This run uses the ASAP7 PDK with modified .lib files. The gates' delay, capacitance and power values were changed, so the results differ from those of the original ASAP7. The other PDK files (.lef, .gds, wire RC) are unchanged.

$ cat config.mk
export PLATFORM = asap7
export DESIGN_NAME = mem_port_arbiter
export DESIGN_NICKNAME = d
export VERILOG_FILES = /design/src/rtl/mem_port_arbiter.sv
export SDC_FILE = /design/constraint.sdc
export NUM_CORES = 1
export LEC_CHECK = 0
export ABC_AREA = 1
export BUFFER_PORTS_ARGS = -buffer_cell BUFx2_ASAP7_75t_R
export CAP_MARGIN = 0
export CORE_MARGIN = 1
export CORE_UTILIZATION = 54
export CORNER = TC
export CTS_CLUSTER_SIZE = 30
export DETAILED_ROUTE_END_ITERATION = 8
export GPL_TIMING_DRIVEN = 0
export PLACE_DENSITY = 0.83
export SYNTH_ARGS = -nofsm -noshare
export SYNTH_HDL_FRONTEND = slang
export SYNTH_SLANG_ARGS = --single-unit
export TC_NLDM_LIB_FILES = /design/modified/asap7sc7p5t_AO_RVT_TT_nldm_211120.lib /design/modified/asap7sc7p5t_INVBUF_RVT_TT_nldm_220122.lib /design/modified/asap7sc7p5t_OA_RVT_TT_nldm_211120.lib /design/modified/asap7sc7p5t_SIMPLE_RVT_TT_nldm_211120.lib /design/modified/asap7sc7p5t_SEQ_RVT_TT_nldm_220123.lib
$ cat constraint.sdc
# times in ps, capacitances in fF
create_clock -name clk -period 265 [get_ports clk]
set_clock_uncertainty 10 [all_clocks]
set_input_delay 39.75 -clock clk [delete_from_list [all_inputs] [get_ports clk]]
set_output_delay 39.75 -clock clk [all_outputs]
set_load 5 [all_outputs]
$ cat src/rtl/mem_port_arbiter.sv
`default_nettype none
// ============================================================================
// Module      : mem_port_arbiter
// Description : Shares one single-ported memory view (combinational read
//               port, clocked write port with active-low chip select) between
//               the instruction-fetch (IF) and load/store (LS) requesters.
//               LS has priority, but an anti-starvation counter forces an IF
//               grant after MAX_LSU_STREAK consecutive LS grants while IF
//               waits. Partial-mask stores run as a 2-cycle read-modify-write.
// Ports       : clk, rst (sync, active low)
//               if_req_i/if_addr_i -> if_gnt_o, if_rvalid_o, if_rdata_o
//               ls_req_i/ls_we_i/ls_addr_i/ls_wdata_i/ls_wmask_i
//                                  -> ls_gnt_o, ls_rvalid_o, ls_rdata_o,
//                                     ls_wdone_o
//               mem_raddr_o/mem_rdata_i (read), mem_w_cs_o/mem_waddr_o/
//               mem_wdata_o (write)
// Revision    : 1.0 - initial release
// ============================================================================
module mem_port_arbiter #(
    parameter int MAX_LSU_STREAK = 4
) (
    input  logic        clk,
    input  logic        rst,
    input  logic        if_req_i,
    input  logic [63:0] if_addr_i,
    output logic        if_gnt_o,
    output logic        if_rvalid_o,
    output logic [63:0] if_rdata_o,
    input  logic        ls_req_i,
    input  logic        ls_we_i,
    input  logic [63:0] ls_addr_i,
    input  logic [63:0] ls_wdata_i,
    input  logic [7:0]  ls_wmask_i,
    output logic        ls_gnt_o,
    output logic        ls_rvalid_o,
    output logic [63:0] ls_rdata_o,
    output logic        ls_wdone_o,
    output logic [63:0] mem_raddr_o,
    input  logic [63:0] mem_rdata_i,
    output logic        mem_w_cs_o,
    output logic [63:0] mem_waddr_o,
    output logic [63:0] mem_wdata_o
);

    localparam int c_STREAK_W = $clog2(MAX_LSU_STREAK + 1);
    localparam logic [c_STREAK_W-1:0] c_STREAK_MAX = c_STREAK_W'(MAX_LSU_STREAK);
    localparam logic [c_STREAK_W-1:0] c_STREAK_ONE = c_STREAK_W'(1);

    localparam logic [0:0] c_ST_IDLE   = 1'b0;
    localparam logic [0:0] c_ST_RMW_WR = 1'b1;

    logic [0:0]            r_state_q,     w_state_d;
    logic [c_STREAK_W-1:0] r_streak_q,    w_streak_d;
    logic [63:0]           r_rmw_addr_q,  w_rmw_addr_d;
    logic [63:0]           r_rmw_data_q,  w_rmw_data_d;
    logic                  r_if_rvalid_q, w_if_rvalid_d;
    logic [63:0]           r_if_rdata_q,  w_if_rdata_d;
    logic                  r_ls_rvalid_q, w_ls_rvalid_d;
    logic [63:0]           r_ls_rdata_q,  w_ls_rdata_d;
    logic                  r_ls_wdone_q,  w_ls_wdone_d;

    logic        w_idle;
    logic        w_in_rmw;
    logic        w_if_gnt;
    logic        w_ls_gnt;
    logic        w_ls_load;
    logic        w_st_full;
    logic        w_st_none;
    logic        w_st_part;
    logic [63:0] w_merged;

    // Grant and write decode. Everything is qualified with rst so that a
    // reset cycle neither grants nor pulls the write chip select low; this
    // is what drops a pending RMW write when reset lands in RMW_WR.
    always_comb begin
        w_idle    = rst && (r_state_q == c_ST_IDLE);
        w_in_rmw  = rst && (r_state_q == c_ST_RMW_WR);
        w_ls_gnt  = w_idle && ls_req_i && !(if_req_i && (r_streak_q == c_STREAK_MAX));
        w_if_gnt  = w_idle && if_req_i && !w_ls_gnt;
        w_ls_load = w_ls_gnt && !ls_we_i;
        w_st_full = w_ls_gnt && ls_we_i && (ls_wmask_i == 8'hFF);
        w_st_none = w_ls_gnt && ls_we_i && (ls_wmask_i == 8'h00);
        w_st_part = w_ls_gnt && ls_we_i && !w_st_full && !w_st_none;
    end

    // Byte merge of store data over the word currently read from memory
    always_comb begin
        w_merged = '0;
        for (int i = 0; i < 8; i++) begin
            w_merged[8*i +: 8] = ls_wmask_i[i] ? ls_wdata_i[8*i +: 8]
                                               : mem_rdata_i[8*i +: 8];
        end
    end

    // Memory port drive
    always_comb begin
        mem_raddr_o = '0;
        if (w_if_gnt) begin
            mem_raddr_o = if_addr_i;
        end else if (w_ls_gnt) begin
            mem_raddr_o = ls_addr_i;
        end else if (w_in_rmw) begin
            mem_raddr_o = r_rmw_addr_q;
        end

        mem_w_cs_o  = 1'b1;
        mem_waddr_o = '0;
        mem_wdata_o = '0;
        if (w_st_full) begin
            mem_w_cs_o  = 1'b0;
            mem_waddr_o = ls_addr_i;
            mem_wdata_o = ls_wdata_i;
        end else if (w_in_rmw) begin
            mem_w_cs_o  = 1'b0;
            mem_waddr_o = r_rmw_addr_q;
            mem_wdata_o = r_rmw_data_q;
        end
    end

    // Next-state logic
    always_comb begin
        w_state_d = w_st_part ? c_ST_RMW_WR : c_ST_IDLE;

        // The streak only measures LS grants that IF actually waited through
        w_streak_d = r_streak_q;
        if (!if_req_i || w_if_gnt) begin
            w_streak_d = '0;
        end else if (w_ls_gnt && (r_streak_q != c_STREAK_MAX)) begin
            w_streak_d = r_streak_q + c_STREAK_ONE;
        end

        w_rmw_addr_d = r_rmw_addr_q;
        w_rmw_data_d = r_rmw_data_q;
        if (w_st_part) begin
            w_rmw_addr_d = ls_addr_i;
            w_rmw_data_d = w_merged;
        end

        w_if_rvalid_d = w_if_gnt;
        w_if_rdata_d  = w_if_gnt ? mem_rdata_i : r_if_rdata_q;
        w_ls_rvalid_d = w_ls_load;
        w_ls_rdata_d  = w_ls_load ? mem_rdata_i : r_ls_rdata_q;
        w_ls_wdone_d  = w_st_full || w_st_none || w_in_rmw;
    end

    always_ff @(posedge clk) begin
        if (!rst) begin
            r_state_q     <= c_ST_IDLE;
            r_streak_q    <= '0;
            r_rmw_addr_q  <= '0;
            r_rmw_data_q  <= '0;
            r_if_rvalid_q <= 1'b0;
            r_if_rdata_q  <= '0;
            r_ls_rvalid_q <= 1'b0;
            r_ls_rdata_q  <= '0;
            r_ls_wdone_q  <= 1'b0;
        end else begin
            r_state_q     <= w_state_d;
            r_streak_q    <= w_streak_d;
            r_rmw_addr_q  <= w_rmw_addr_d;
            r_rmw_data_q  <= w_rmw_data_d;
            r_if_rvalid_q <= w_if_rvalid_d;
            r_if_rdata_q  <= w_if_rdata_d;
            r_ls_rvalid_q <= w_ls_rvalid_d;
            r_ls_rdata_q  <= w_ls_rdata_d;
            r_ls_wdone_q  <= w_ls_wdone_d;
        end
    end

    assign if_gnt_o    = w_if_gnt;
    assign ls_gnt_o    = w_ls_gnt;
    assign if_rvalid_o = r_if_rvalid_q;
    assign if_rdata_o  = r_if_rdata_q;
    assign ls_rvalid_o = r_ls_rvalid_q;
    assign ls_rdata_o  = r_ls_rdata_q;
    assign ls_wdone_o  = r_ls_wdone_q;

endmodule
`default_nettype wire

$ cat asap7_excerpts/config.mk
# Excerpt of asap7/config.mk
# A value set with ?= is a default, which the design's own settings replace.
export DONT_USE_CELLS          = *x1p*_ASAP7* *xp*_ASAP7*
export DONT_USE_CELLS          += SDF* ICG*
export IO_PLACER_H             ?= M4
export IO_PLACER_V             ?= M5
export MIN_ROUTING_LAYER       ?= M2
export MIN_CLK_ROUTING_LAYER   ?= M4
export MAX_ROUTING_LAYER       ?= M7
$ cat asap7_excerpts/tech.lef
# Excerpt of asap7/lef/asap7_tech_1x_201209.lef
LAYER M1
  TYPE ROUTING ;
  DIRECTION VERTICAL ;
  PITCH 0.036 ;
  WIDTH 0.018 ;
END M1
LAYER M2
  TYPE ROUTING ;
  DIRECTION HORIZONTAL ;
  WIDTH 0.018 ;
  PITCH 0.045 0.036 ;
END M2
LAYER M3
  TYPE ROUTING ;
  DIRECTION VERTICAL ;
  PITCH 0.036 ;
  WIDTH 0.018 ;
END M3
LAYER M4
  TYPE ROUTING ;
  DIRECTION HORIZONTAL ;
  PITCH 0.048 ;
  WIDTH 0.024 ;
END M4
LAYER M5
  TYPE ROUTING ;
  DIRECTION VERTICAL ;
  PITCH 0.048 ;
  WIDTH 0.024 ;
END M5
LAYER M6
  TYPE ROUTING ;
  DIRECTION HORIZONTAL ;
  PITCH 0.064 ;
  WIDTH 0.032 ;
END M6
LAYER M7
  TYPE ROUTING ;
  DIRECTION VERTICAL ;
  PITCH 0.064 ;
  WIDTH 0.032 ;
  TYPE ROUTING ;
  DIRECTION VERTICAL ;
END M7
# Excerpt of asap7/lef/asap7sc7p5t_28_R_1x_220121a.lef
SITE asap7sc7p5t
  CLASS CORE ;
  SIZE 0.054 BY 0.270 ;
END asap7sc7p5t
$ cat asap7_excerpts/setRC.tcl
# Excerpt of asap7/setRC.tcl
# kohm/um and fF/um, for estimates until the routed wires are extracted.
set_layer_rc -layer M2 -resistance 4.62311E-02 -capacitance 1.84542E-01
set_layer_rc -layer M3 -resistance 3.63251E-02 -capacitance 1.53955E-01
set_layer_rc -layer M4 -resistance 2.03083E-02 -capacitance 1.89434E-01
set_layer_rc -layer M5 -resistance 1.93005E-02 -capacitance 1.71593E-01
set_layer_rc -layer M6 -resistance 1.18619E-02 -capacitance 1.76146E-01
set_layer_rc -layer M7 -resistance 1.25311E-02 -capacitance 1.47030E-01
set_wire_rc -signal -resistance 3.23151E-02 -capacitance 1.73323E-01
set_wire_rc -clock -resistance 5.13971E-02 -capacitance 1.44549E-01
$ cat asap7_excerpts/modified/cells.lib
/* Modified .lib (not the original ASAP7 values) */
/* An excerpt, not the whole library; the values are the modified ones that the flow read. It holds,
   for a selection of cell families, the type with the most total area after synthesis of the first
   run. It also covers part of the worst setup path after synthesis of the first run. Some of that
   path's arcs have their delay table, with only the index points near the path's slews and loads.
   Of an arc's conditions, only those that set its delay on the path are kept. The other tables are
   samples, cut to their first index points. All files have the units and conditions of the first.
   Everything else is left out. */
/* /design/modified/asap7sc7p5t_AO_RVT_TT_nldm_211120.lib (modified) */
library (asap7sc7p5t_AO_RVT_TT_nldm_211120) {
  delay_model : table_lookup;
  capacitive_load_unit (1,ff);
  leakage_power_unit : "1pW";
  time_unit : "1ps";
  voltage_unit : "1V";
  nom_voltage : 0.7;
  lu_table_template (delay_template_7x7_x1) {
    variable_1 : input_net_transition;
    variable_2 : total_output_net_capacitance;
  }
  cell (AO21x1_ASAP7_75t_R) {
    area : 0.08748;
    pin (Y) {
      direction : output;
      function : "(A1 * A2) + (B)";
      timing () {
        related_pin : "B";
        timing_sense : positive_unate;
        timing_type : combinational;
        when : "(!A1 * A2)";
        cell_fall (delay_template_7x7_x1) {
          index_1 ("10, 20, 40");
          index_2 ("2.88, 5.76");
          values ( \
            "27.9435, 36.847", \
            "30.2871, 39.1972", \
            "34.4384, 43.3935" \
          );
        }
      }
    }
    pin (A1) {
      direction : input;
      capacitance : 0.511543;
    }
    pin (A2) {
      direction : input;
      capacitance : 0.524418;
    }
    pin (B) {
      direction : input;
      capacitance : 0.525078;
    }
  }
  cell (AOI21x1_ASAP7_75t_R) {
    area : 0.11664;
    leakage_power () {
      value : 74.9058;
    }
    pin (Y) {
      direction : output;
      function : "(!A1 * !B) + (!A2 * !B)";
    }
    pin (A1) {
      direction : input;
      capacitance : 1.02352;
    }
    pin (A2) {
      direction : input;
      capacitance : 0.886226;
    }
    pin (B) {
      direction : input;
      capacitance : 1.04362;
    }
  }
}
/* /design/modified/asap7sc7p5t_INVBUF_RVT_TT_nldm_220122.lib (modified) */
library (asap7sc7p5t_INVBUF_RVT_TT_nldm_211120) {
  lu_table_template (delay_template_7x7_x1) {
    variable_1 : input_net_transition;
    variable_2 : total_output_net_capacitance;
  }
  cell (BUFx2_ASAP7_75t_R) {
    area : 0.0729;
    leakage_power () {
      value : 79.1271;
    }
    pin (Y) {
      direction : output;
      function : "A";
    }
    pin (A) {
      direction : input;
      capacitance : 0.384681;
    }
  }
  cell (BUFx4f_ASAP7_75t_R) {
    area : 0.11664;
    pin (Y) {
      direction : output;
      function : "A";
      timing () {
        related_pin : "A";
        timing_sense : positive_unate;
        timing_type : combinational;
        cell_rise (delay_template_7x7_x1) {
          index_1 ("10, 20");
          index_2 ("2.88, 5.76, 11.52");
          values ( \
            "17.5964, 20.8227, 26.6899", \
            "20.8032, 23.9904, 29.8226" \
          );
        }
      }
    }
    pin (A) {
      direction : input;
      capacitance : 0.723017;
    }
  }
  cell (INVx1_ASAP7_75t_R) {
    area : 0.04374;
    leakage_power () {
      value : 45.0197;
    }
    pin (Y) {
      direction : output;
      function : "!A";
    }
    pin (A) {
      direction : input;
      capacitance : 0.458747;
    }
  }
  cell (INVx2_ASAP7_75t_R) {
    area : 0.05832;
    pin (Y) {
      direction : output;
      function : "!A";
      timing () {
        related_pin : "A";
        timing_sense : negative_unate;
        timing_type : combinational;
        cell_rise (delay_template_7x7_x1) {
          index_1 ("20, 40, 80");
          index_2 ("1.44, 2.88");
          values ( \
            "9.96363, 13.3373", \
            "13.382, 18.0752", \
            "18.0224, 24.5183" \
          );
        }
      }
    }
    pin (A) {
      direction : input;
      capacitance : 0.882679;
    }
  }
}
/* /design/modified/asap7sc7p5t_OA_RVT_TT_nldm_211120.lib (modified) */
library (asap7sc7p5t_OA_RVT_TT_nldm_211120) {
  lu_table_template (delay_template_7x7_x1) {
    variable_1 : input_net_transition;
    variable_2 : total_output_net_capacitance;
  }
  cell (OAI21x1_ASAP7_75t_R) {
    area : 0.11664;
    leakage_power () {
      value : 79.8484;
    }
    pin (Y) {
      direction : output;
      function : "(!A1 * !A2) + (!B)";
      timing () {
        related_pin : "A2";
        timing_sense : negative_unate;
        timing_type : combinational;
        cell_fall (delay_template_7x7_x1) {
          index_1 ("10, 20, 40");
          index_2 ("0.72, 1.44, 2.88");
          values ( \
            "8.23534, 10.1321, 13.8682", \
            "10.0072, 12.1483, 16.0672", \
            "12.6559, 15.2423, 19.778" \
          );
        }
      }
    }
    pin (A1) {
      direction : input;
      capacitance : 0.856548;
    }
    pin (A2) {
      direction : input;
      capacitance : 0.733423;
    }
    pin (B) {
      direction : input;
      capacitance : 0.963031;
    }
  }
}
/* /design/modified/asap7sc7p5t_SIMPLE_RVT_TT_nldm_211120.lib (modified) */
library (asap7sc7p5t_SIMPLE_RVT_TT_nldm_211120) {
  lu_table_template (delay_template_7x7_x1) {
    variable_1 : input_net_transition;
    variable_2 : total_output_net_capacitance;
  }
  power_lut_template (power_template_7x7_x1) {
    variable_1 : input_transition_time;
    variable_2 : total_output_net_capacitance;
  }
  cell (AND3x1_ASAP7_75t_R) {
    area : 0.08748;
    leakage_power () {
      value : 50.38;
    }
    pin (Y) {
      direction : output;
      function : "(A * B * C)";
      timing () {
        related_pin : "A";
        timing_sense : positive_unate;
        timing_type : combinational;
        cell_rise (delay_template_7x7_x1) {
          index_1 ("5, 10");
          index_2 ("0.72, 1.44, 2.88");
          values ( \
            "16.4274, 19.2642, 24.1157", \
            "17.3993, 20.2715, 25.0673" \
          );
        }
      }
    }
    pin (A) {
      direction : input;
      capacitance : 0.418726;
    }
    pin (B) {
      direction : input;
      capacitance : 0.392641;
    }
    pin (C) {
      direction : input;
      capacitance : 0.392126;
    }
  }
  cell (NAND2x1_ASAP7_75t_R) {
    area : 0.08748;
    leakage_power () {
      value : 89.4108;
    }
    pin (Y) {
      direction : output;
      function : "(!A) + (!B)";
      internal_power () {
        related_pin : "B";
        rise_power (power_template_7x7_x1) {
          index_1 ("5, 10");
          index_2 ("0.72, 1.44, 2.88");
          values ( \
            "0.27727, 0.288299, 0.297233", \
            "0.266362, 0.275003, 0.284999" \
          );
        }
      }
    }
    pin (A) {
      direction : input;
      capacitance : 0.901067;
    }
    pin (B) {
      direction : input;
      capacitance : 0.901201;
    }
  }
  cell (NAND3x2_ASAP7_75t_R) {
    area : 0.2916;
    pin (Y) {
      direction : output;
      function : "(!A) + (!B) + (!C)";
      timing () {
        related_pin : "A";
        timing_sense : negative_unate;
        timing_type : combinational;
        cell_rise (delay_template_7x7_x1) {
          index_1 ("40, 80");
          index_2 ("2.88, 5.76, 11.52");
          values ( \
            "21.4577, 27.8162, 38.1877", \
            "29.1638, 37.7317, 50.9736" \
          );
        }
      }
    }
    pin (A) {
      direction : input;
      capacitance : 2.40589;
    }
    pin (B) {
      direction : input;
      capacitance : 2.35178;
    }
    pin (C) {
      direction : input;
      capacitance : 2.17005;
    }
  }
  cell (NOR2x2_ASAP7_75t_R) {
    area : 0.1458;
    pin (Y) {
      direction : output;
      function : "(!A * !B)";
      timing () {
        related_pin : "A";
        timing_sense : negative_unate;
        timing_type : combinational;
        cell_fall (delay_template_7x7_x1) {
          index_1 ("10, 20, 40, 80");
          index_2 ("5.76, 11.52");
          values ( \
            "13.6476, 20.9639", \
            "16.3744, 23.6516", \
            "21.5552, 29.0995", \
            "29.0566, 39.1154" \
          );
        }
      }
    }
    pin (A) {
      direction : input;
      capacitance : 1.66048;
    }
    pin (B) {
      direction : input;
      capacitance : 1.76371;
    }
  }
  cell (NOR3x1_ASAP7_75t_R) {
    area : 0.16038;
    leakage_power () {
      value : 62.7696;
    }
    pin (Y) {
      direction : output;
      function : "(!A * !B * !C)";
      internal_power () {
        related_pin : "C";
        rise_power (power_template_7x7_x1) {
          index_1 ("5, 10, 20");
          index_2 ("0.72, 1.44, 2.88");
          values ( \
            "0.578142, 0.578971, 0.58094", \
            "0.57522, 0.577226, 0.578525", \
            "0.571787, 0.573483, 0.57646" \
          );
        }
      }
    }
    pin (A) {
      direction : input;
      capacitance : 1.13162;
    }
    pin (B) {
      direction : input;
      capacitance : 1.09926;
    }
    pin (C) {
      direction : input;
      capacitance : 1.06227;
    }
  }
  cell (XOR2x2_ASAP7_75t_R) {
    area : 0.16038;
    leakage_power () {
      value : 134.005;
    }
    pin (Y) {
      direction : output;
      function : "(A * !B) + (!A * B)";
      timing () {
        related_pin : "A";
        timing_sense : positive_unate;
        timing_type : combinational;
        when : "!B";
        cell_rise (delay_template_7x7_x1) {
          index_1 ("5, 10, 20");
          index_2 ("1.44, 2.88");
          values ( \
            "19.9337, 23.3144", \
            "20.9776, 24.3559", \
            "22.9131, 26.2757" \
          );
        }
      }
    }
    pin (A) {
      direction : input;
      capacitance : 0.810337;
    }
    pin (B) {
      direction : input;
      capacitance : 0.855387;
    }
  }
}
/* /design/modified/asap7sc7p5t_SEQ_RVT_TT_nldm_220123.lib (modified) */
library (asap7sc7p5t_SEQ_RVT_TT_nldm_220123) {
  lu_table_template (delay_template_7x7) {
    variable_1 : input_net_transition;
    variable_2 : total_output_net_capacitance;
  }
  power_lut_template (passive_power_template_7x1) {
    variable_1 : input_transition_time;
  }
  cell (DFFHQNx1_ASAP7_75t_R) {
    area : 0.2916;
    leakage_power () {
      value : 119.463;
    }
    pin (QN) {
      direction : output;
      function : "IQN";
      timing () {
        related_pin : "CLK";
        timing_sense : non_unate;
        timing_type : rising_edge;
        cell_fall (delay_template_7x7) {
          index_1 ("5, 10");
          index_2 ("2.88, 5.76");
          values ( \
            "64.8394, 78.5083", \
            "66.7514, 80.4208" \
          );
        }
      }
    }
    pin (CLK) {
      direction : input;
      capacitance : 0.422515;
      internal_power () {
        when : "(!D * !QN)";
        fall_power (passive_power_template_7x1) {
          index_1 ("5, 10");
          values ( \
            "0.556622, 0.553293" \
          );
        }
      }
    }
    pin (D) {
      direction : input;
      capacitance : 0.497352;
    }
    ff (IQN,IQNN) {
      clocked_on : "CLK";
      next_state : "!D";
    }
  }
}
(results with the modified .lib)
Word level (Yosys, flattened, before mapping). Cells that the tools add are included. W data, S select, Z words.

Register bits: 263. Input bits: 269. Output and inout bits: 326. Word-level logic and storage cells: 57.

$add $sub $neg: 1. Equal/unequal tests: 3. Mux-type cells: 17. Bitwise operators: 2. Reduce and logical (&&, ||, !) cells: 25.

Operator list (count): $mux W64 (6); $mux W8 (8); $logic_and A1 B1 Y1 (14); $eq A8 B8 Y1 const B (1); $logic_not A8 Y1 (1); $logic_not A1 Y1 (6); $add A3 B1 Y3 const B (1); $eq A3 B3 Y1 const B (1); $logic_or A1 B1 Y1 (3); $mux W1 (3); $ne A3 B3 Y1 const B (1); $not A1 Y1 (2); $reduce_or A2 Y1 (1).

Depth between registers and ports, before layout. Gate-level depths: netlist of the first run.

Depth in word-level cells: 10. Mapped depth: 10. Gate-level depth less buffers: 8.

Worst setup path before layout of the first run. Ideal clock, no wire load.

Kind: register -> output. Start: register r_state_q. End: output mem_raddr_o[14]. Arrival: 226.0 ps. Data required time: 215.2 ps. Setup slack: -10.7 ps. Stages on the path, launching flop included: 8. Path buffers: 2. Cells stage by stage: DFFHQNx1 > NAND3x2 > NOR2x2 > INVx2 > BUFx4f > BUFx3 > OAI21x1 > AO21x1.

Word-level cells in the longest chain between the ends: 7. Elaborated cells on any way between the ends: 11. Those cells by class: 3 x mux; 1 x bitwise; 7 x reduce/logical.

RTL lines: start, declared (RTL line 52) `logic [0:0] r_state_q, w_state_d;`; start signal, assigned (RTL line 148) `r_state_q <= c_ST_IDLE;`; start signal, assigned (RTL line 158) `r_state_q <= w_state_d;`; $not A1 Y1 (*) (RTL line 76) `w_idle = rst && (r_state_q == c_ST_IDLE);`; $logic_and A1 B1 Y1 (*) (RTL line 76); $logic_and A1 B1 Y1 (*) (2 in a row) (RTL line 78) `w_ls_gnt = w_idle && ls_req_i && !(if_req_i && (r_streak_q == c_STREAK_MAX));`; named net ls_gnt_o (RTL line 34) `output logic ls_gnt_o,`; $logic_not A1 Y1 (RTL line 79) `w_if_gnt = w_idle && if_req_i && !w_ls_gnt;`; $logic_and A1 B1 Y1 (RTL line 79); $mux W64 (*) (RTL line 98) `if (w_if_gnt) begin`; end, declared (RTL line 38) `output logic [63:0] mem_raddr_o,`.

The timed path passes the listed nets; every way through them passes the cells marked *.

Worst setup path after layout of the first run.
Start: register r_state_q. End: output mem_raddr_o[31].

Word-level cells in the longest chain between the ends: 7. Elaborated cells on any way between the ends: 11. Those cells by class: 3 x mux; 1 x bitwise; 7 x reduce/logical.

RTL lines (RTL line): $not A1 Y1 (76); $logic_and A1 B1 Y1 (76); $logic_and A1 B1 Y1 (2 in a row) (78); $logic_not A1 Y1 (79); $logic_and A1 B1 Y1 (79); $mux W64 (*) (98).

Mark *: on every way between the ends. The rest lies on a longest branch, timed or not.

The excerpt's cells in the synthesized netlist of the first run.
Cells by type: DFFHQNx1 (count 263, area 76.691 um2); NOR3x1 (count 258, area 41.378 um2); NAND2x1 (count 335, area 29.306 um2); OAI21x1 (count 192, area 22.395 um2); INVx1 (count 455, area 19.902 um2); AOI21x1 (count 128, area 14.930 um2); AO21x1 (count 130, area 11.372 um2); BUFx2 (count 131, area 9.550 um2); AND3x1 (count 67, area 5.861 um2); BUFx4f (count 32, area 3.732 um2); XOR2x2 (count 2, area 0.321 um2); NAND3x2 (count 1, area 0.292 um2); NOR2x2 (count 1, area 0.146 um2); INVx2 (count 2, area 0.117 um2); other types (11) (count 224, area 24.042 um2); all cells (count 2221, area 260.034 um2).

Cell delays on the worst setup path before layout of the first run. Ideal clock, no wire load.

Kind: register -> output. Launch clock arrival: 0.0 ps.

Arc by arc: DFFHQNx1 (arc CLK -> QN, transitions rise -> fall, input transition 0.0 ps, load 4.63 fF, cell delay 71.2 ps); NAND3x2 (arc A -> Y, transitions fall -> rise, input transition 50.6 ps, load 3.91 fF, cell delay 26.0 ps); NOR2x2 (arc A -> Y, transitions rise -> fall, input transition 28.4 ps, load 7.74 fF, cell delay 21.1 ps); INVx2 (arc A -> Y, transitions fall -> rise, input transition 26.4 ps, load 2.19 fF, cell delay 13.0 ps); BUFx4f (arc A -> Y, transitions rise -> rise, input transition 14.7 ps, load 5.99 fF, cell delay 22.6 ps); BUFx3 (arc A -> Y, transitions rise -> rise, input transition 16.7 ps, load 7.33 fF, cell delay 27.2 ps); OAI21x1 (arc A2 -> Y, transitions rise -> fall, input transition 24.8 ps, load 0.53 fF, cell delay 10.0 ps); AO21x1 (arc B -> Y, transitions fall -> fall, input transition 11.4 ps, load 5.00 fF, cell delay 34.8 ps).

Arrival: 226.0 ps. Data required time: 215.2 ps. Setup slack: -10.7 ps.

(results with the modified .lib)
==> impl_metrics.csv, run 1 <==
group,metric,value,unit
placed_design,place_congestion,0.6031,
detailed_routing,drt_wl_total,9760,µm
pwr,peakVddDrop,6.042,mV
die,core_area,472.4,µm²
cts,cts_inserted_buffers,19,
setup_path,rrSetupSlack,-37,ps
setup_path,worstSetupEndpointType,"output port",
synthesis,synth_commonest_cells,"INVx1, NAND2x1, DFFHQNx1, NOR3x1, OAI21x1",
timing,finalMaxSlewViolations,0,
synthesis,syn_inst,2221,
pwr,netSwitchingFraction,0.2830,
timing,worst_slack,-95.84,ps
placed_design,portBuffers,585,
synthesis,postSynth.asyncResetShare,0,
setup_path,r2r_end,"ls_rdata_o[17]$_SDFFE_PN0P_",
finish,num_antenna_cells,0,
detailed_routing,dr_total_vias,25230,
placed_design,place_inst,2966,
synthesis,ys_ff_latch,263,
synthesis,synth_top_area_share,0.2949,
detailed_routing,wl_m3,4939,µm
timing,setup_violations,296,
pwr,pwr_density_cell,8818,nW/µm²
setup_path,cp-start-kind,"register",
global_routing,grt_pass1_wl,13230,µm
detailed_routing,wl_per_cell,2.845,µm
min_path,hp-start,"ls_addr_i[11]",
finish,final_util,0.8098,
synthesis,synth_area,260.0,µm²
min_path,hold_depth,5,
detailed_routing,drc_errors,0,
synthesis,yosys_most_used_dff,"DFFHQNx1",
cts,cts_root_buf,"BUFx8",
placed_design,hpwlAfterDp,5845,µm
timing,post-route-period-util,1.362,
setup_path,crit_arrival,311,ps
cts,cts_max_level,1,
cts,path_clk_slew,15,ps
detailed_routing,wl_m2,2822,µm
status,violations,"setup timing",
synthesis,yosys.area.top_type,"DFFHQNx1",
setup_path,worst_r2r_startpoint,"r_streak_q[2]$_SDFFE_PP0P_",
global_routing,grt_pass1_vias,23460,
setup_path,critPathMaxFanout,10,
setup_path,ff2ff_path_depth,14,
detailed_routing,viasPerCell,7.355,
pwr,p_sw,954.5,µW
global_routing,grt-ovfl-total,0,
finish,final_nets,3529,
setup_path,path_class,"reg2out",
timing,tightest_slew,70.36,ps
die,num_io_pins,595,
synthesis,synth_area_leaders,"DFFHQNx1, NOR3x1, NAND2x1",
detailed_routing,first_iter_violations,352,
die,initial_core_util,0.5505,
pwr,p_leak,0.2611,µW
timing,finalHoldViolations,0,
synthesis,synth_cell_types,25,
synthesis,synth.yosys.warnings,1,
cts,cts_tree,"built",
die,rows,80,
global_routing,grt_max_degree,20,
detailed_routing,drt-pass1-iter-count,4,
status,status,"finished with violations",
cts,clk_latency,79,ps
synthesis,ys_seq_area_frac,0.2949,
job,maxCapViolations,0,
cts,clock_sinks,263,
min_path,whs_endpoint,"r_rmw_addr_q[11]$_SDFFE_PN0P_",
pwr,clockPowerShare,0.310,
finish,area_delta_synth_final,47.11,%
pwr,combPwrFrac,0.315,
setup_path,cp.required,215,ps
cts,clock_path_buffers,3,
min_path,hp-class,"in2reg",
finish,layout-drive-gt1-share,0.4314,
synthesis,yosysMostFrequentCell,"INVx1",
die,dieArea,573.3,µm²
pwr,pwr-share-seq,0.376,
timing,max_freq,2771,MHz
die,fp.dieH,23.94,µm
synthesis,synth_fp_nets,2490,
timing,slew_headroom,0.7801,
detailed_routing,ant_nets,0,
die,die_w,23.94,µm
global_routing,track_usage,0.1787,
timing,rsz0062_at_grt,"true",
timing,finalCriticalPeriod,360.8,ps
finish,layoutNonFillerInstCount,3431,
pwr,p_int,2418,µW
synthesis,synth_area_per_cell,0.1171,µm²
detailed_routing,m4_length,1365,µm
==> worst max path at each step <==
| stage | startpoint | end | depth (start not counted) |
|---|---|---|---|
| after floorplan | r_state_q$_SDFF_PN0_ | mem_raddr_o[14] | 7 |
| after global placement | r_state_q$_SDFF_PN0_ | mem_wdata_o[23] | 7 |
| after detailed placement | r_state_q$_SDFF_PN0_ | mem_wdata_o[23] | 7 |
| after CTS | r_state_q$_SDFF_PN0_ | mem_raddr_o[14] | 8 |
| after global routing | r_state_q$_SDFF_PN0_ | mem_raddr_o[31] | 8 |
| final | r_state_q$_SDFF_PN0_ | mem_raddr_o[31] | 8 |
==> placed cells by master (no fill, tap or decap), types with 69 or more instances in the layout <==
cell type | netlist | layout
NAND2x2 | 1 | 69
NOR3x1 | 258 | 257
BUFx12f | 0 | 83
OAI21x1 | 192 | 192
BUFx6f | 7 | 231
INVx1 | 455 | 454
AOI21x1 | 128 | 128
NOR2x1 | 79 | 78
AO21x1 | 130 | 89
BUFx2 | 131 | 862
DFFHQNx1 | 263 | 263
NAND2x1 | 335 | 267
==> worst max-delay path: stages (launching register included) <==
cell and delay [ps]:
DFFHQNx1 56, BUFx6f 20, NOR2x1 13, BUFx6f 26
BUFx6f 27, NAND2x1 19, OAI21x1 19, AO21x2 26
BUFx6f 18
==> state kept, by name (all words and copies together) (netlist names) <==
| register | count |
|---|---|
| r_rmw_data_q | 64 |
| r_rmw_addr_q | 64 |
| r_streak_q | 3 |
| ls_wdone_o | 1 |
| if_rdata_o | 64 |
| r_state_q | 1 |
| if_rvalid_o | 1 |
| ls_rdata_o | 64 |
| ls_rvalid_o | 1 |
==> timing repair <==
action / 4_1_cts / 5_1_grt
gates resized for setup: 472 / 329
setup buffers: 15 / 38
pin swaps: 92 / 60
hold buffers: 402 / 7
cloned: 10 / 23
hold endpoints to repair: 260 / 12
setup endpoints to repair: 310 / 433
==> kinds of logic after synthesis <==
family                    share of synthesized area
AOI/OAI and AO/OA                            0.2235
DFF                                          0.2949
buffers and inverters                        0.1539
and+or+nand+nor                              0.3264
xor gates and xnor gates                   0.001234
==> power by group through the flow <==
stage	Sequential (µW)	Clock, µW	Combinational (µW)
6_report	1270	1040	1060
5_1_grt	1270	1070	1090
4_1_cts	1260	1040	948
3_5_place_dp	1290	0	795
3_3_place_gp	1290	0	786
2_1_floorplan	1290	0	581
==> cell type report <==
| cell class | instances | area (µm²) |
|---|---|---|
| fillers | 1518 | 89.86 |
| clock inverters | 5 | 0.4082 |
| plain buffers | 173 | 26.38 |
| repair buffers | 1079 | 99.26 |
| inverters | 457 | 20.06 |
| clock buffers | 27 | 6.940 |
| multi-input cells | 1267 | 148.1 |
| flip-flops and latches | 263 | 76.69 |
| well taps | 160 | 4.666 |
==> per-layer routing <==
metal  vias up  GRT usage  share of wire
M1        8963          -              -
M2       13280     0.3590           0.29
M3        2434     0.3824           0.51
M4         540    0.06876           0.14
M5          14    0.05771          0.063
M6           8   0.001703         0.0011
M7           -          0         0.0010
==> stage by stage <==
step / setup TNS [ps] / instance area, µm² / hold WS [ps] / setup WS, ps / total power (µW)
final: -17175 / 382.5 / 1.388 / -95.84 / 3373
after global routing: -20683 / 382.5 / -1.051 / -105.4 / 3430
after CTS: -17421 / 365.5 / 0.008750 / -90.28 / 3249
after detailed placement: -8640 / 308.8 / 51.39 / -54.22 / 2087
after global placement: -8219 / 308.8 / 50.99 / -53.27 / 2077
after floorplan: -36.90 / 261.5 / 32.33 / -1.023 / 1869
No activity file was read; power rests on OpenSTA's default activity.
==> run 2, diff against run 1 <==
SETUP_SLACK_MARGIN = 2.0   (was default)
(results with the modified .lib)
==> impl_metrics.csv, run 2 (same netlist as run 1, synthesis figures left out) <==
group,metric,value,unit
status,status,"finished with violations",
status,violations,"hold timing, setup timing",
finish,area_delta_synth_final,45.72,%
die,num_io_pins,595,
setup_path,cp-endpoint,"mem_raddr_o[49]",
setup_path,path_common_cell,"BUFx12f",
cts,path_clk_slew,23,ps
detailed_routing,first_iter_violations,299,
timing,slew_headroom,0.7729,
detailed_routing,wl_per_cell,2.770,µm
finish,layout_commonest_cell,"BUFx2",
placed_design,portBuffers,585,
cts,cts_tree,"built",
pwr,p_leak,0.2513,µW
detailed_routing,drc_errors,0,
cts,cts_inserted_buffers,20,
timing,finalHoldViolations,4,
detailed_routing,drt_wl_total,9713,µm
die,die_w,23.94,µm
timing,finalMaxSlewViolations,0,
die,core_area,472.4,µm²
setup_path,crit_arrival,313,ps
setup_path,cp-start-kind,"register",
pwr,pwr_density_cell,8962,nW/µm²
global_routing,grt_pass1_vias,23740,
timing,rsz0062_at_grt,"true",
global_routing,grt_pass1_wl,13320,µm
die,fp.dieH,23.94,µm
setup_path,cp-startpoint,"r_streak_q[2]$_SDFFE_PP0P_",
timing,whs,-2.560,ps
detailed_routing,drt-pass1-iter-count,4,
global_routing,track_usage,0.1805,
cts,cts_max_level,1,
pwr,peakVddDrop,6.579,mV
timing,post-route-period-util,1.370,
finish,num_antenna_cells,0,
die,initial_core_util,0.5505,
setup_path,slowest_delay,58,ps
timing,finalCriticalPeriod,363.1,ps
cts,clk_latency,81,ps
setup_path,critPathMaxFanout,5,
global_routing,grt-ovfl-total,0,
cts,cts_root_buf,"BUFx8",
min_path,hp-class,"in2reg",
finish,final_nets,3604,
setup_path,path_class,"reg2out",
cts,clock_sinks,263,
die,rows,80,
finish,layout-drive-gt1-share,0.4272,
job,maxCapViolations,0,
finish,layoutNonFillerInstCount,3507,
placed_design,place_congestion,0.5965,
die,dieArea,573.3,µm²
timing,max_freq,2754,MHz
placed_design,pre_cts_slack,-54.42,ps
placed_design,place_inst,2966,
setup_path,worst_r2r_startpoint,"r_streak_q[1]$_SDFFE_PP0P_",
timing,setup_violations,327,
setup_path,slowest_stage,"DFFHQNx1",
setup_path,cp_cell_sequence,"INVx1 > NAND2x1 > NOR2x1 > NOR2x2 > INVx3 > AND2x4 > BUFx12f > BUFx12f > AO21x2 > BUFx6f",
setup_path,ff2ff_path_depth,10,
timing,worst_slack,-98.08,ps
detailed_routing,dr_total_vias,25590,
setup_path,rrSetupSlack,-24,ps
detailed_routing,viasPerCell,7.296,
detailed_routing,ant_nets,0,
finish,final_cell_mix,"BUFx2, INVx1, NAND2x1, DFFHQNx1, NOR3x1",
global_routing,grt_max_degree,19,
setup_path,r2r_end,"ls_rdata_o[37]$_SDFFE_PN0P_",
timing,tightest_slew,72.67,ps
placed_design,hpwlAfterDp,5838,µm
setup_path,worstSetupEndpointType,"output port",
setup_path,cp.required,215,ps
cts,clock_path_buffers,3,
==> run 2: area by class of cell <==
cell class / instances / area, µm²
plain buffers: 231 / 27.08
clock buffers: 31 / 7.465
clock inverters: 3 / 0.5540
fillers: 1486 / 93.47
inverters: 457 / 20.03
multi-input cells: 1267 / 144.9
flip-flops and latches: 263 / 76.69
well taps: 160 / 4.666
repair buffers: 1095 / 97.57
==> run 2: per-stage QoR <==
stage | total power, µW | TNS [ps] | cell area, µm² | utilization | hold slack (ps)
after floorplan | 1869 | -36.90 | 261.5 | - | 32.33
after global placement | 2077 | -8084 | 308.8 | 0.6537 | 51.08
after detailed placement | 2087 | -8919 | 308.8 | 0.6537 | 51.36
after CTS | 3320 | -18688 | 368.0 | 0.7790 | 0.01936
after global routing | 3448 | -21370 | 378.9 | 0.8021 | -1.047
final | 3396 | -18904 | 378.9 | 0.8021 | -2.560
==> run 2: power breakdown <==
part           switching, µW  internal (µW)
clock network            419            676
registers               29.6           1230
logic                    509            529
==> run 2: worst max-delay path: cells and delay by family, from the launching register on <==
family / cells / cell delay (ps)
buffers and inverters: 5 / 81
and+or+nand+nor: 4 / 60
DFF: 1 / 58
AOI/OAI and AO/OA: 1 / 23
==> run 2: metal layers <==
layer / GRT usage / wire (µm)
M3: 0.3922 / 4938
M6: 0 / 3
M4: 0.06936 / 1383
M5: 0.06025 / 574
M7: 0 / 0
M2: 0.3546 / 2812
==> run 2: repair_timing <==
item	4_1_cts	5_1_grt
setup buffers	22	4
resized for setup	444	199
cloned	10	12
endpoints found under the hold margin	260	9
setup endpoints to repair	308	435
pin swaps	78	59
hold buffers	455	8
==> run 2: worst min path at each step <==
stage | startpoint | end | slack [ps] | cells after the start
3_3_place_gp | mem_rdata_i[63] | if_rdata_o[63]$_SDFFE_PN0P_ | 51 | 3
6_report | ls_wmask_i[2] | r_rmw_data_q[17]$_SDFFE_PN0P_ | -3 | 5
2_1_floorplan | mem_rdata_i[0] | if_rdata_o[0]$_SDFFE_PN0P_ | 32 | 2
3_5_place_dp | mem_rdata_i[41] | if_rdata_o[41]$_SDFFE_PN0P_ | 51 | 3
5_1_grt | ls_wdata_i[17] | r_rmw_data_q[17]$_SDFFE_PN0P_ | -1 | 5
4_1_cts | mem_rdata_i[3] | if_rdata_o[3]$_SDFFE_PN0P_ | 0.02 | 5
